### src/rtl/serial_arith_pkg.sv
// Shared definitions for the bit-serial arithmetic blocks (adder and subtractor).
//   serial_state_t : 2-bit FSM state encoding {IDLE, SUB, DONE}
//   DEFAULT_WIDTH  : default operand width
//   cnt_width()    : bit-counter width able to hold 0..width
package serial_arith_pkg;

    typedef enum logic [1:0] {
        IDLE = 2'd0,
        SUB  = 2'd1,
        DONE = 2'd2
    } serial_state_t;

    localparam int DEFAULT_WIDTH = 32;

    function automatic int cnt_width(input int width);
        return $clog2(width + 1);
    endfunction

endpackage

### src/rtl/serial_fs_cell.sv
// Combinational 1-bit full subtractor: d = a - b - bin.
// Ports:
//   a, b  : operand bits
//   bin   : borrow in
//   d     : difference bit
//   bout  : borrow out
module serial_fs_cell (
    input  logic a,
    input  logic b,
    input  logic bin,
    output logic d,
    output logic bout
);

    assign d    = a ^ b ^ bin;
    // A borrow leaves this bit when b exceeds a, or when a==b and a borrow came in.
    assign bout = (~a & b) | (~(a ^ b) & bin);

endmodule

### src/rtl/serial_subtractor.sv
// Bit-serial two's-complement subtractor: diff = in1 - in2 (mod 2^WIDTH),
// one bit per clock, LSB first, through a single full-subtractor cell.
// Optional macro SERIAL_SUB_OVF_EN adds the signed-overflow output ovf.
// Ports:
//   clk, rst_n : clock, asynchronous active-low reset
//   in1, in2   : minuend / subtrahend, sampled when a start is accepted
//   st         : start request (accepted in IDLE or DONE, ignored while busy)
//   busy       : high for exactly WIDTH cycles while bits are processed
//   done       : high while a valid result is held
//   diff       : result, 0 when done=0
//   bout       : unsigned borrow out of the MSB, 0 when done=0
//   ovf        : (SERIAL_SUB_OVF_EN only) signed overflow, 0 when done=0
// Handshake: st is a level sampled on each rising edge while the block is in
// IDLE or DONE; a sampled 1 starts a run with the in1/in2 present on that edge.
module serial_subtractor
    import serial_arith_pkg::*;
#(
    parameter int WIDTH = DEFAULT_WIDTH
) (
    input  logic             clk,
    input  logic             rst_n,
    input  logic [WIDTH-1:0] in1,
    input  logic [WIDTH-1:0] in2,
    input  logic             st,
    output logic             busy,
    output logic             done,
    output logic [WIDTH-1:0] diff,
    output logic             bout
`ifdef SERIAL_SUB_OVF_EN
    ,
    output logic             ovf
`endif
);

    localparam int              CW       = cnt_width(WIDTH);
    localparam logic [CW-1:0]   LAST_CNT = CW'(WIDTH - 1);

    localparam logic [1:0] ST_IDLE = IDLE;
    localparam logic [1:0] ST_SUB  = SUB;
    localparam logic [1:0] ST_DONE = DONE;

    logic [1:0]       state_q;
    logic [WIDTH-1:0] a_q;
    logic [WIDTH-1:0] b_q;
    logic [WIDTH-1:0] r_q;
    logic             bor_q;
    logic [CW-1:0]    cnt_q;
    logic             cell_d;
    logic             cell_bout;

`ifdef SERIAL_SUB_OVF_EN
    logic             ovf_q;
`endif

    serial_fs_cell u_cell (
        .a    (a_q[0]),
        .b    (b_q[0]),
        .bin  (bor_q),
        .d    (cell_d),
        .bout (cell_bout)
    );

    always_ff @(posedge clk or negedge rst_n) begin
        if (!rst_n) begin
            state_q <= ST_IDLE;
            a_q     <= '0;
            b_q     <= '0;
            r_q     <= '0;
            bor_q   <= 1'b0;
            cnt_q   <= '0;
`ifdef SERIAL_SUB_OVF_EN
            ovf_q   <= 1'b0;
`endif
        end else begin
            case (state_q)
                ST_IDLE, ST_DONE: begin
                    // DONE accepts a start just like IDLE so runs can chain.
                    if (st) begin
                        a_q     <= in1;
                        b_q     <= in2;
                        r_q     <= '0;
                        bor_q   <= 1'b0;
                        cnt_q   <= '0;
`ifdef SERIAL_SUB_OVF_EN
                        ovf_q   <= 1'b0;
`endif
                        state_q <= ST_SUB;
                    end
                end
                ST_SUB: begin
                    // Result bits enter at the MSB so bit 0 lands at R[0] after WIDTH shifts.
                    r_q   <= {cell_d, r_q[WIDTH-1:1]};
                    a_q   <= {1'b0, a_q[WIDTH-1:1]};
                    b_q   <= {1'b0, b_q[WIDTH-1:1]};
                    bor_q <= cell_bout;
                    cnt_q <= cnt_q + 1'b1;
                    if (cnt_q == LAST_CNT) begin
                        state_q <= ST_DONE;
`ifdef SERIAL_SUB_OVF_EN
                        // On the last bit a_q[0]/b_q[0] are the operand sign bits.
                        ovf_q   <= (a_q[0] != b_q[0]) && (cell_d != a_q[0]);
`endif
                    end
                end
                default: state_q <= ST_IDLE;
            endcase
        end
    end

    assign busy = (state_q == ST_SUB);
    assign done = (state_q == ST_DONE);
    assign diff = done ? r_q : '0;
    assign bout = done & bor_q;
`ifdef SERIAL_SUB_OVF_EN
    assign ovf  = done & ovf_q;
`endif

endmodule

### config.mk
export PLATFORM = asap7
export DESIGN_NAME = serial_subtractor
export DESIGN_NICKNAME = d
export VERILOG_FILES = /design/src/rtl/serial_arith_pkg.sv /design/src/rtl/serial_fs_cell.sv /design/src/rtl/serial_subtractor.sv
export SDC_FILE = /design/constraint.sdc
export NUM_CORES = 1
export LEC_CHECK = 0
export ABC_CLOCK_PERIOD_IN_PS = 400
export BUFFER_PORTS_ARGS = -buffer_cell BUFx2_ASAP7_75t_R
export CAP_MARGIN = 10
export CORE_UTILIZATION = 40
export CORNER = WC
export DETAILED_ROUTE_END_ITERATION = 8
export GPL_TIMING_DRIVEN = 1
export HOLD_SLACK_MARGIN = 10.0
export PLACE_DENSITY = 0.72
export SLEW_MARGIN = 25
export SYNTH_ARGS = -nofsm -noshare
export SYNTH_HDL_FRONTEND = slang
export SYNTH_SLANG_ARGS = --single-unit
### constraint.sdc
# times in ps, capacitances in fF
create_clock -name clk -period 400 [get_ports clk]
set_input_delay 20 -clock clk [delete_from_list [all_inputs] [get_ports clk]]
set_output_delay 20 -clock clk [all_outputs]
set_load 2 [all_outputs]
==> results.json, run 1 <==
{
  "gr-total-overflow": 0,
  "ys_seq_area_frac": 0.555,
  "pwr-share-clk": 0.143,
  "reg2reg_depth": 6,
  "power.total_mw": 0.982,
  "crit_arrival_ps": 379,
  "rr_endpoint": "b_q[31]",
  "layout-drive-gt1-share": 0.381,
  "cts_tree": "done",
  "power.internal_mw": 0.651,
  "power.share.sequential": 0.459,
  "synth.most_common_cell": "DFFASRHQNx1",
  "cts-root-buf": "BUFx4",
  "holdPathStages": 5,
  "synth_area_leaders": "DFFASRHQNx1 (56%), AO32x1 (10%), AO21x1 (7.9%)",
  "vias": 5663,
  "postSynthCellCount": 440,
  "core-area_um2": 176,
  "synthFlopType": "DFFASRHQNx1",
  "first_global_vias": 5468,
  "power.leakage_nw": 979,
  "diodes": 0,
  "grt_use_total": 0.0826,
  "finalCritPeriodShare": 0.997,
  "path_clk_slew_ps": 45,
  "routed_wirelength_mm": 1.55,
  "netlist_area_um2": 71.7,
  "insertion_delay_ps": 97,
  "yosysTopAreaCellShare": 0.555,
  "cp.required_ps": 380,
  "die_w_um": 15.4,
  "syn_to_final_growth_pct": 36.2,
  "cts_buffers": 9,
  "placed_cell_area_um2": 83.7,
  "htreeDepth": 3,
  "synth_warnings": 1,
  "power.density_nw_per_um2": 10100,
  "ys_seq_elements": 105,
  "hpwl_um": 994,
  "place_congestion": 0.564,
  "fin_nets": 846,
  "path_max_fanout": 8,
  "rrSetupSlack_ps": 7,
  "worst_hold_startpoint": "in2[16]",
  "route.detailed.drc": 0,
  "final_cell_area_um2": 97.6,
  "outcome": "finished, final reports clean",
  "post_drt_wl_per_cell_um": 1.76,
  "clock_skew_ps": 7.68,
  "clock-sinks": 105,
  "slew_headroom": 0.537,
  "whs_ps": 22.4,
  "tightest_slew_ps": 148,
  "min_to": "b_q[16]",
  "synth_cell_type_count": 28,
  "rows": 49,
  "combPwrFrac": 0.398,
  "grt_pass1_wl_mm": 2.51,
  "min_period_ps": 399,
  "netlist_top_cells_count": "DFFASRHQNx1 (105), INVx1 (71), AO21x1 (65), AO32x1 (64), NOR2x1 (34)",
  "first_iter_violations": 254,
  "cts_buffer_depth": 2,
  "timing.fmax_ghz": 2.51,
  "cp-start-kind": "flop",
  "die_h_um": 15.4,
  "portBuffers": 101,
  "end_kind": "output pin",
  "crit_type": "flop to output pin",
  "hold_viol": 0,
  "synth_area_leader_cell": "DFFASRHQNx1",
  "vias_per_cell": 6.44,
  "max_cap_viol_count": 0,
  "syn_area_per_cell_um2": 0.163,
  "netSwitchingFraction": 0.336,
  "rsz0062_at_grt": "true",
  "hp-class": "input port to flop",
  "async_flop_share": 1.00,
  "irDropWorstVdd_mv": 3.11,
  "final_max_slew_viol_count": 0,
  "ioPinCount": 102,
  "grt_max_degree": 64,
  "reg2reg_from": "state_q[0]",
  "setup_viol": 0,
  "ant_nets": 0,
  "die-area_um2": 237,
  "p_sw_mw": 0.330,
  "start_util": 0.406,
  "first_pass_iters": 4
}
worst max-delay path by stage:
stage / end / cells after the start / slack [ps] / start
detailed placement: a_q[13] / 5 / 7 / state_q[0]
global placement: b_q[24] / 5 / 10 / state_q[0]
CTS: done / 5 / -5 / state_q[0]
finish: diff[28] / 5 / 1 / state_q[0]
global route: diff[23] / 5 / -16 / state_q[0]
floorplan: r_q[31] / 6 / 61 / state_q[0]
metrics by stage:
step                      setup TNS (ps)  utilization  std cells  setup WS, ps
after floorplan                        0            -        544          61.2
after global placement                 0        0.474        721          10.3
after detailed placement               0        0.474        721          7.24
after CTS                          -14.1        0.545        878         -5.20
after global routing                -405        0.553        880         -15.9
final                                  0        0.553        880          1.00
worst max-delay path: stages, from the launching register on:
cell	delay (ps)
DFFASRHQNx1	106
BUFx6f	41
NAND2x2	34
BUFx6f	47
NOR2x1	18
BUFx3	35
flip-flops by register name, summed over array words and instances (netlist names):
signal   count
b_q         32
state_q      2
bor_q        1
a_q         32
cnt_q        6
r_q         32
timing repair:
| action | CTS | global route |
|---|---|---|
| gates cloned | 1 | 1 |
| setup buffers | 3 | 1 |
| pin swaps | 1 | 1 |
| hold endpoints to repair | 122 | 0 |
| setup endpoints to repair | 33 | 35 |
| hold buffers | 138 | 0 |
area by class of cell:
type,instances,area (um2)
Tie cell,105,4.59
Tap cell,98,2.86
Timing Repair Buffer,264,21.5
Clock inverter,1,0.0875
Fill cell,821,78.8
Clock buffer,14,1.79
Sequential cell,105,39.8
Inverter,73,3.28
Multi-Input combinational cell,220,23.7
per-layer routing:
| layer | part of all wire | GRT usage | up-vias | routed length, um |
|---|---|---|---|---|
| M3 | 0.51 | 0.174 | 366 | 792 |
| M4 | 0.10 | 0.0241 | 69 | 159 |
| M1 | - | - | 2117 | - |
| M5 | 0.044 | 0.0323 | 0 | 68 |
| M7 | 0 | 0 | - | 0 |
| M6 | 0 | 0 | 0 | 0 |
| M2 | 0.34 | 0.173 | 3111 | 531 |
power groups by stage:
stage / registers, mW / logic [mW] / clock network [mW]
finish: 0.451 / 0.391 / 0.140
global route: 0.457 / 0.410 / 0.150
CTS: 0.449 / 0.382 / 0.142
detailed placement: 0.457 / 0.357 / 0
global placement: 0.456 / 0.349 / 0
floorplan: 0.446 / 0.347 / 0
cell families after synthesis:
| logic type | Yosys count | share of synthesized area |
|---|---|---|
| other cells | 1 | 0.000610 |
| simple gates | 49 | 0.0619 |
| flops | 105 | 0.555 |
| buf+inv | 114 | 0.116 |
| compound gates | 169 | 0.261 |
| xor+xnor | 1 | 0.00224 |
| fa+ha+maj | 1 | 0.00285 |
cell usage in the layout, fill, tap and decap left out:
master,instances
AND3x1,3
INVx2,2
BUFx6f,13
BUFx4,10
AO21x1,64
INVx5,1
BUFx3,32
BUFx5,2
XOR2x2,1
AO221x1,1
OA211x2,1
OAI21x1,2
AND2x4,1
OR3x1,2
NAND2x1,1
BUFx2,211
OAI22x1,32
OA21x2,2
AO32x1,64
BUFx8,6
NAND2x2,2
AO21x2,3
FAx1,1
INVx1,70
BUFx4f,1
NOR2x2,2
TIEHIx1,105
BUFx12f,3
DFFASRHQNx1,105
OR2x2,1
INVx4,1
AND2x2,3
OR4x1,2
NOR2x1,32
Note: power is estimated with default switching activity, not from simulation.
==> run 2, diff against run 1 <==
- ABC_CLOCK_PERIOD_IN_PS: 400 -> 404
- HOLD_SLACK_MARGIN: 10.0 -> 15.0
- clock period: 400 -> 404 ps (I/O delays scaled with it)
==> results.json, run 2 (synthesis results as in run 1) <==
{
  "die_h_um": 15.4,
  "path_clk_slew_ps": 46,
  "rr_endpoint": "r_q[12]",
  "rrSetupSlack_ps": 13,
  "slew_headroom": 0.455,
  "irDropWorstVdd_mv": 2.57,
  "timing.fmax_ghz": 2.48,
  "gr-total-overflow": 0,
  "path_delay_family": "buffers and inverters",
  "power.density_nw_per_um2": 9760,
  "max_cap_viol_count": 0,
  "cp_slowest_cell": "DFFASRHQNx1",
  "m4WireLength_um": 195,
  "post-place-ws_ps": 30.2,
  "reg2reg_depth": 6,
  "final_max_slew_viol_count": 0,
  "m3_length_um": 773,
  "route.detailed.drc": 0,
  "min_period_ps": 403,
  "ant_nets": 0,
  "insertion_delay_ps": 97,
  "worst_hold_startpoint": "in2[26]",
  "rsz0062_at_grt": "true",
  "dp.cells": 717,
  "cts_buffer_depth": 2,
  "cts-root-buf": "BUFx4",
  "diodes": 0,
  "end_kind": "output pin",
  "path_max_fanout": 8,
  "crit_type": "flop to output pin",
  "ioPinCount": 102,
  "clock_skew_ps": 7.45,
  "top_regs": "a_q x32, b_q x32, r_q x32",
  "hold_viol": 0,
  "cp.required_ps": 384,
  "min_to": "b_q[26]",
  "hp-class": "input port to flop",
  "holdPathStages": 5,
  "grt_pass1_wl_mm": 2.57,
  "die_w_um": 15.4,
  "setup_viol": 0,
  "routed_wirelength_mm": 1.57,
  "power.leakage_nw": 971,
  "top_layer": "M5",
  "grt_max_degree": 57,
  "crit_chain": "BUFx3, NAND2x2, BUFx6f, NOR2x1, BUFx3",
  "htreeDepth": 3,
  "instances_no_fill": 885,
  "die-area_um2": 237,
  "grt_use_total": 0.0838,
  "post_drt_wl_per_cell_um": 1.77,
  "crit_arrival_ps": 383,
  "tightest_slew_ps": 174,
  "vias": 5734,
  "fin_nets": 850,
  "final_cell_mix": "BUFx2 (226), DFFASRHQNx1 (105), TIEHIx1 (105)",
  "final_cell_area_um2": 97.6,
  "reg2reg_from": "state_q[0]",
  "place_congestion": 0.568,
  "nFillCells": 826,
  "placed_cell_area_um2": 83.0,
  "wirelength_m2_um": 529,
  "outcome": "finished, final reports clean",
  "max_stage_delay_ps": 101,
  "cp-start-kind": "flop",
  "core-area_um2": 176,
  "worst_slack_ps": 0.719,
  "first_global_vias": 5504,
  "power.total_mw": 0.952,
  "cp_common_cell": "BUFx3",
  "clock-sinks": 105,
  "first_iter_violations": 204,
  "final_common_cell": "BUFx2",
  "cts_buffers": 9,
  "start_util": 0.406,
  "portBuffers": 101,
  "crit_buf_inv": 3,
  "finalCritPeriodShare": 0.998,
  "rows": 49,
  "hpwl_um": 967,
  "first_pass_iters": 4,
  "vias_per_cell": 6.48,
  "cts_tree": "done",
  "syn_to_final_growth_pct": 36.2,
  "layout-drive-gt1-share": 0.391
}
[run 2: final cells by class]
type                            instances  area [um2]  share of cell area
Tap cell                               98        2.86              0.0293
Timing Repair inverter                  1      0.0875            0.000896
Clock buffer                           11        1.17              0.0120
Multi-Input combinational cell        220        23.9               0.245
Sequential cell                       105        39.8               0.408
Tie cell                              105        4.59              0.0471
Timing Repair Buffer                  267        21.3               0.219
Clock inverter                          5       0.481             0.00493
Inverter                               73        3.31              0.0339
[run 2: timing repair]
action                                  4_1_cts  5_1_grt
endpoints found under the hold margin       120        3
setup buffers                                 3        2
gates cloned                                  4        1
pin swaps                                     1        1
endpoints found under the setup margin       33       34
gates resized for setup                      16       40
hold buffers                                139        3
[run 2: worst min-delay path, cell delays in order]
cell and delay, ps:
BUFx2 23, BUFx2 26, BUFx2 26, AO32x1 28
AO21x1 27
[run 2: power breakdown]
part / switching (mW) / leakage [nW] / total [mW] / internal, mW
combinational: 0.180 / 711 / 0.378 / 0.197
sequential: 0.0716 / 233 / 0.447 / 0.375
clock: 0.0818 / 27.2 / 0.128 / 0.0460
[run 2: stage by stage]
step	hold slack, ps	setup TNS (ps)	utilization
3_5_place_dp	47.0	0	0.471
3_3_place_gp	46.4	0	0.471
2_1_floorplan	-8.05	0	-
4_1_cts	16.3	-8.01	0.544
5_1_grt	15.1	-309	0.553
6_report	22.4	0	0.553
[run 2: worst max path at each step]
stage | start | end | slack (ps) | cells past startpoint
floorplan | state_q[0] | r_q[31] | 65 | 6
global placement | state_q[0] | r_q[11] | 37 | 5
detailed placement | state_q[0] | r_q[12] | 30 | 5
CTS | state_q[1] | done | -4 | 5
global route | state_q[1] | diff[5] | -17 | 5
finish | state_q[0] | diff[4] | 0.7 | 5
[run 2: per-layer routing]
| metal | vias to the layer above | GRT usage |
|---|---|---|
| M6 | 0 | 0 |
| M7 | - | 0 |
| M3 | 487 | 0.165 |
| M4 | 64 | 0.0227 |
| M5 | 0 | 0.0332 |
| M2 | 3057 | 0.191 |
| M1 | 2126 | - |
==> run 3, diff against run 2 <==
- ABC_CLOCK_PERIOD_IN_PS: 404 -> 495
- clock period: 404 -> 495 ps (I/O delays scaled with it)
==> results.json, run 3 (synthesis results as in run 1) <==
{
  "instances_no_fill": 875,
  "top_regs": "a_q x32, b_q x32, r_q x32",
  "tightest_slew_ps": 195,
  "final_max_slew_viol_count": 0,
  "setup_viol": 0,
  "syn_to_final_growth_pct": 33.1,
  "hp-class": "input port to flop",
  "die_h_um": 15.4,
  "die_w_um": 15.4,
  "grt_use_total": 0.0820,
  "fin_nets": 840,
  "vias_per_cell": 6.44,
  "final_cell_mix": "BUFx2 (246), DFFASRHQNx1 (105), TIEHIx1 (105)",
  "power.leakage_nw": 884,
  "slew_headroom": 0.392,
  "timing.fmax_ghz": 2.24,
  "cts_buffers": 9,
  "layout-drive-gt1-share": 0.372,
  "irDropWorstVdd_mv": 2.51,
  "grt_max_degree": 64,
  "cp.required_ps": 470,
  "die-area_um2": 237,
  "top_layer": "M5",
  "max_cap_viol_count": 0,
  "cts_tree": "done",
  "post-place-ws_ps": 81.2,
  "cp_common_cell": "BUFx2",
  "ioPinCount": 102,
  "rsz0062_at_grt": "false",
  "min_period_ps": 447,
  "grt_pass1_wl_mm": 2.53,
  "cts-root-buf": "BUFx4",
  "start_util": 0.406,
  "power.density_nw_per_um2": 8240,
  "hpwl_um": 960,
  "max_stage_delay_ps": 99,
  "finalCritPeriodShare": 0.902,
  "first_pass_iters": 4,
  "crit_arrival_ps": 422,
  "path_max_fanout": 32,
  "worst_slack_ps": 48.4,
  "path_delay_family": "buffers and inverters",
  "crit_type": "flop to output pin",
  "whs_ps": 25.3,
  "portBuffers": 101,
  "route.detailed.drc": 0,
  "nFillCells": 853,
  "wirelength_m2_um": 526,
  "cp-start-kind": "flop",
  "cp_slowest_cell": "DFFASRHQNx1",
  "hold_viol": 0,
  "end_kind": "output pin",
  "cts_buffer_depth": 2,
  "path_clk_slew_ps": 47,
  "post_drt_wl_per_cell_um": 1.75,
  "final_common_cell": "BUFx2",
  "clock_skew_ps": 7.14,
  "tns_ps": 0,
  "crit_buf_inv": 3,
  "insertion_delay_ps": 99,
  "ant_nets": 0,
  "htreeDepth": 3,
  "m4WireLength_um": 177,
  "first_global_vias": 5463,
  "place_congestion": 0.547,
  "diodes": 0,
  "m3_length_um": 761,
  "crit_chain": "BUFx2, NAND2x1, BUFx5, NOR2x1, BUFx2",
  "routed_wirelength_mm": 1.53,
  "rows": 49,
  "outcome": "finished, final reports clean",
  "core-area_um2": 176,
  "clock-sinks": 105,
  "dp.cells": 716,
  "gr-total-overflow": 0,
  "first_iter_violations": 231,
  "vias": 5635
}
## run 3: cell count changes in the layout (fill, tap and decap cells not counted), sizes merged
cell,delta
BUF,-8
INV,-2
## run 3: worst reg2reg max path, stage by stage (launching register included)
cell and delay [ps]:
DFFASRHQNx1 99, BUFx2 53, INVx5 39, NAND2x2 22, BUFx2 78, BUFx2 77
OAI22x1 26
## run 3: power by group
part           switching (mW)  internal, mW  total, mW  leakage [nW]
sequential             0.0567         0.306      0.363           233
clock                  0.0667        0.0483      0.115          33.4
combinational           0.148         0.160      0.308           618
total                   0.271         0.514      0.786           884
## run 3: layout make-up
type / instances / area (um2) / area share
Timing Repair Buffer: 258 / 19.4 / 0.204
Inverter: 73 / 3.27 / 0.0342
Tie cell: 105 / 4.59 / 0.0482
Multi-Input combinational cell: 220 / 23.5 / 0.247
Sequential cell: 105 / 39.8 / 0.417
Clock inverter: 4 / 0.394 / 0.00413
Tap cell: 98 / 2.86 / 0.0300
Clock buffer: 12 / 1.50 / 0.0157
## run 3: final timing paths
check	to	slack, ps	depth (start not counted)	from
max	diff[6]	48	5	state_q[0]
min	b_q[23]	25	5	in2[23]
max reg2reg	r_q[2]	67	6	state_q[0]
min reg2reg	bor_q	85	1	bor_q
max in group asynchronous	b_q[13]	407	5	rst_n
min in group asynchronous	a_q[21]	31	5	rst_n
## run 3: what timing repair did
item | CTS | global route
endpoints found under the hold margin | 108 | 0
pin swaps | 1 | 0
setup endpoints to repair | 33 | 27
hold buffers | 139 | 0
setup buffers | 2 | 2
## run 3: per-stage QoR
| step | instance area, um2 | utilization | power, mW |
|---|---|---|---|
| global route | 95.4 | 0.541 | 0.813 |
| floorplan | 76.2 | - | 0.641 |
| finish | 95.4 | 0.541 | 0.786 |
| detailed placement | 83.0 | 0.470 | 0.653 |
| global placement | 83.0 | 0.470 | 0.647 |
| CTS | 95.2 | 0.540 | 0.783 |
## run 3: per-layer routing
layer / track usage / vias to the layer above
M1: - / 2106
M5: 0.0314 / 0
M3: 0.164 / 443
M6: 0 / 0
M4: 0.0243 / 59
M7: 0 / -
M2: 0.183 / 3027
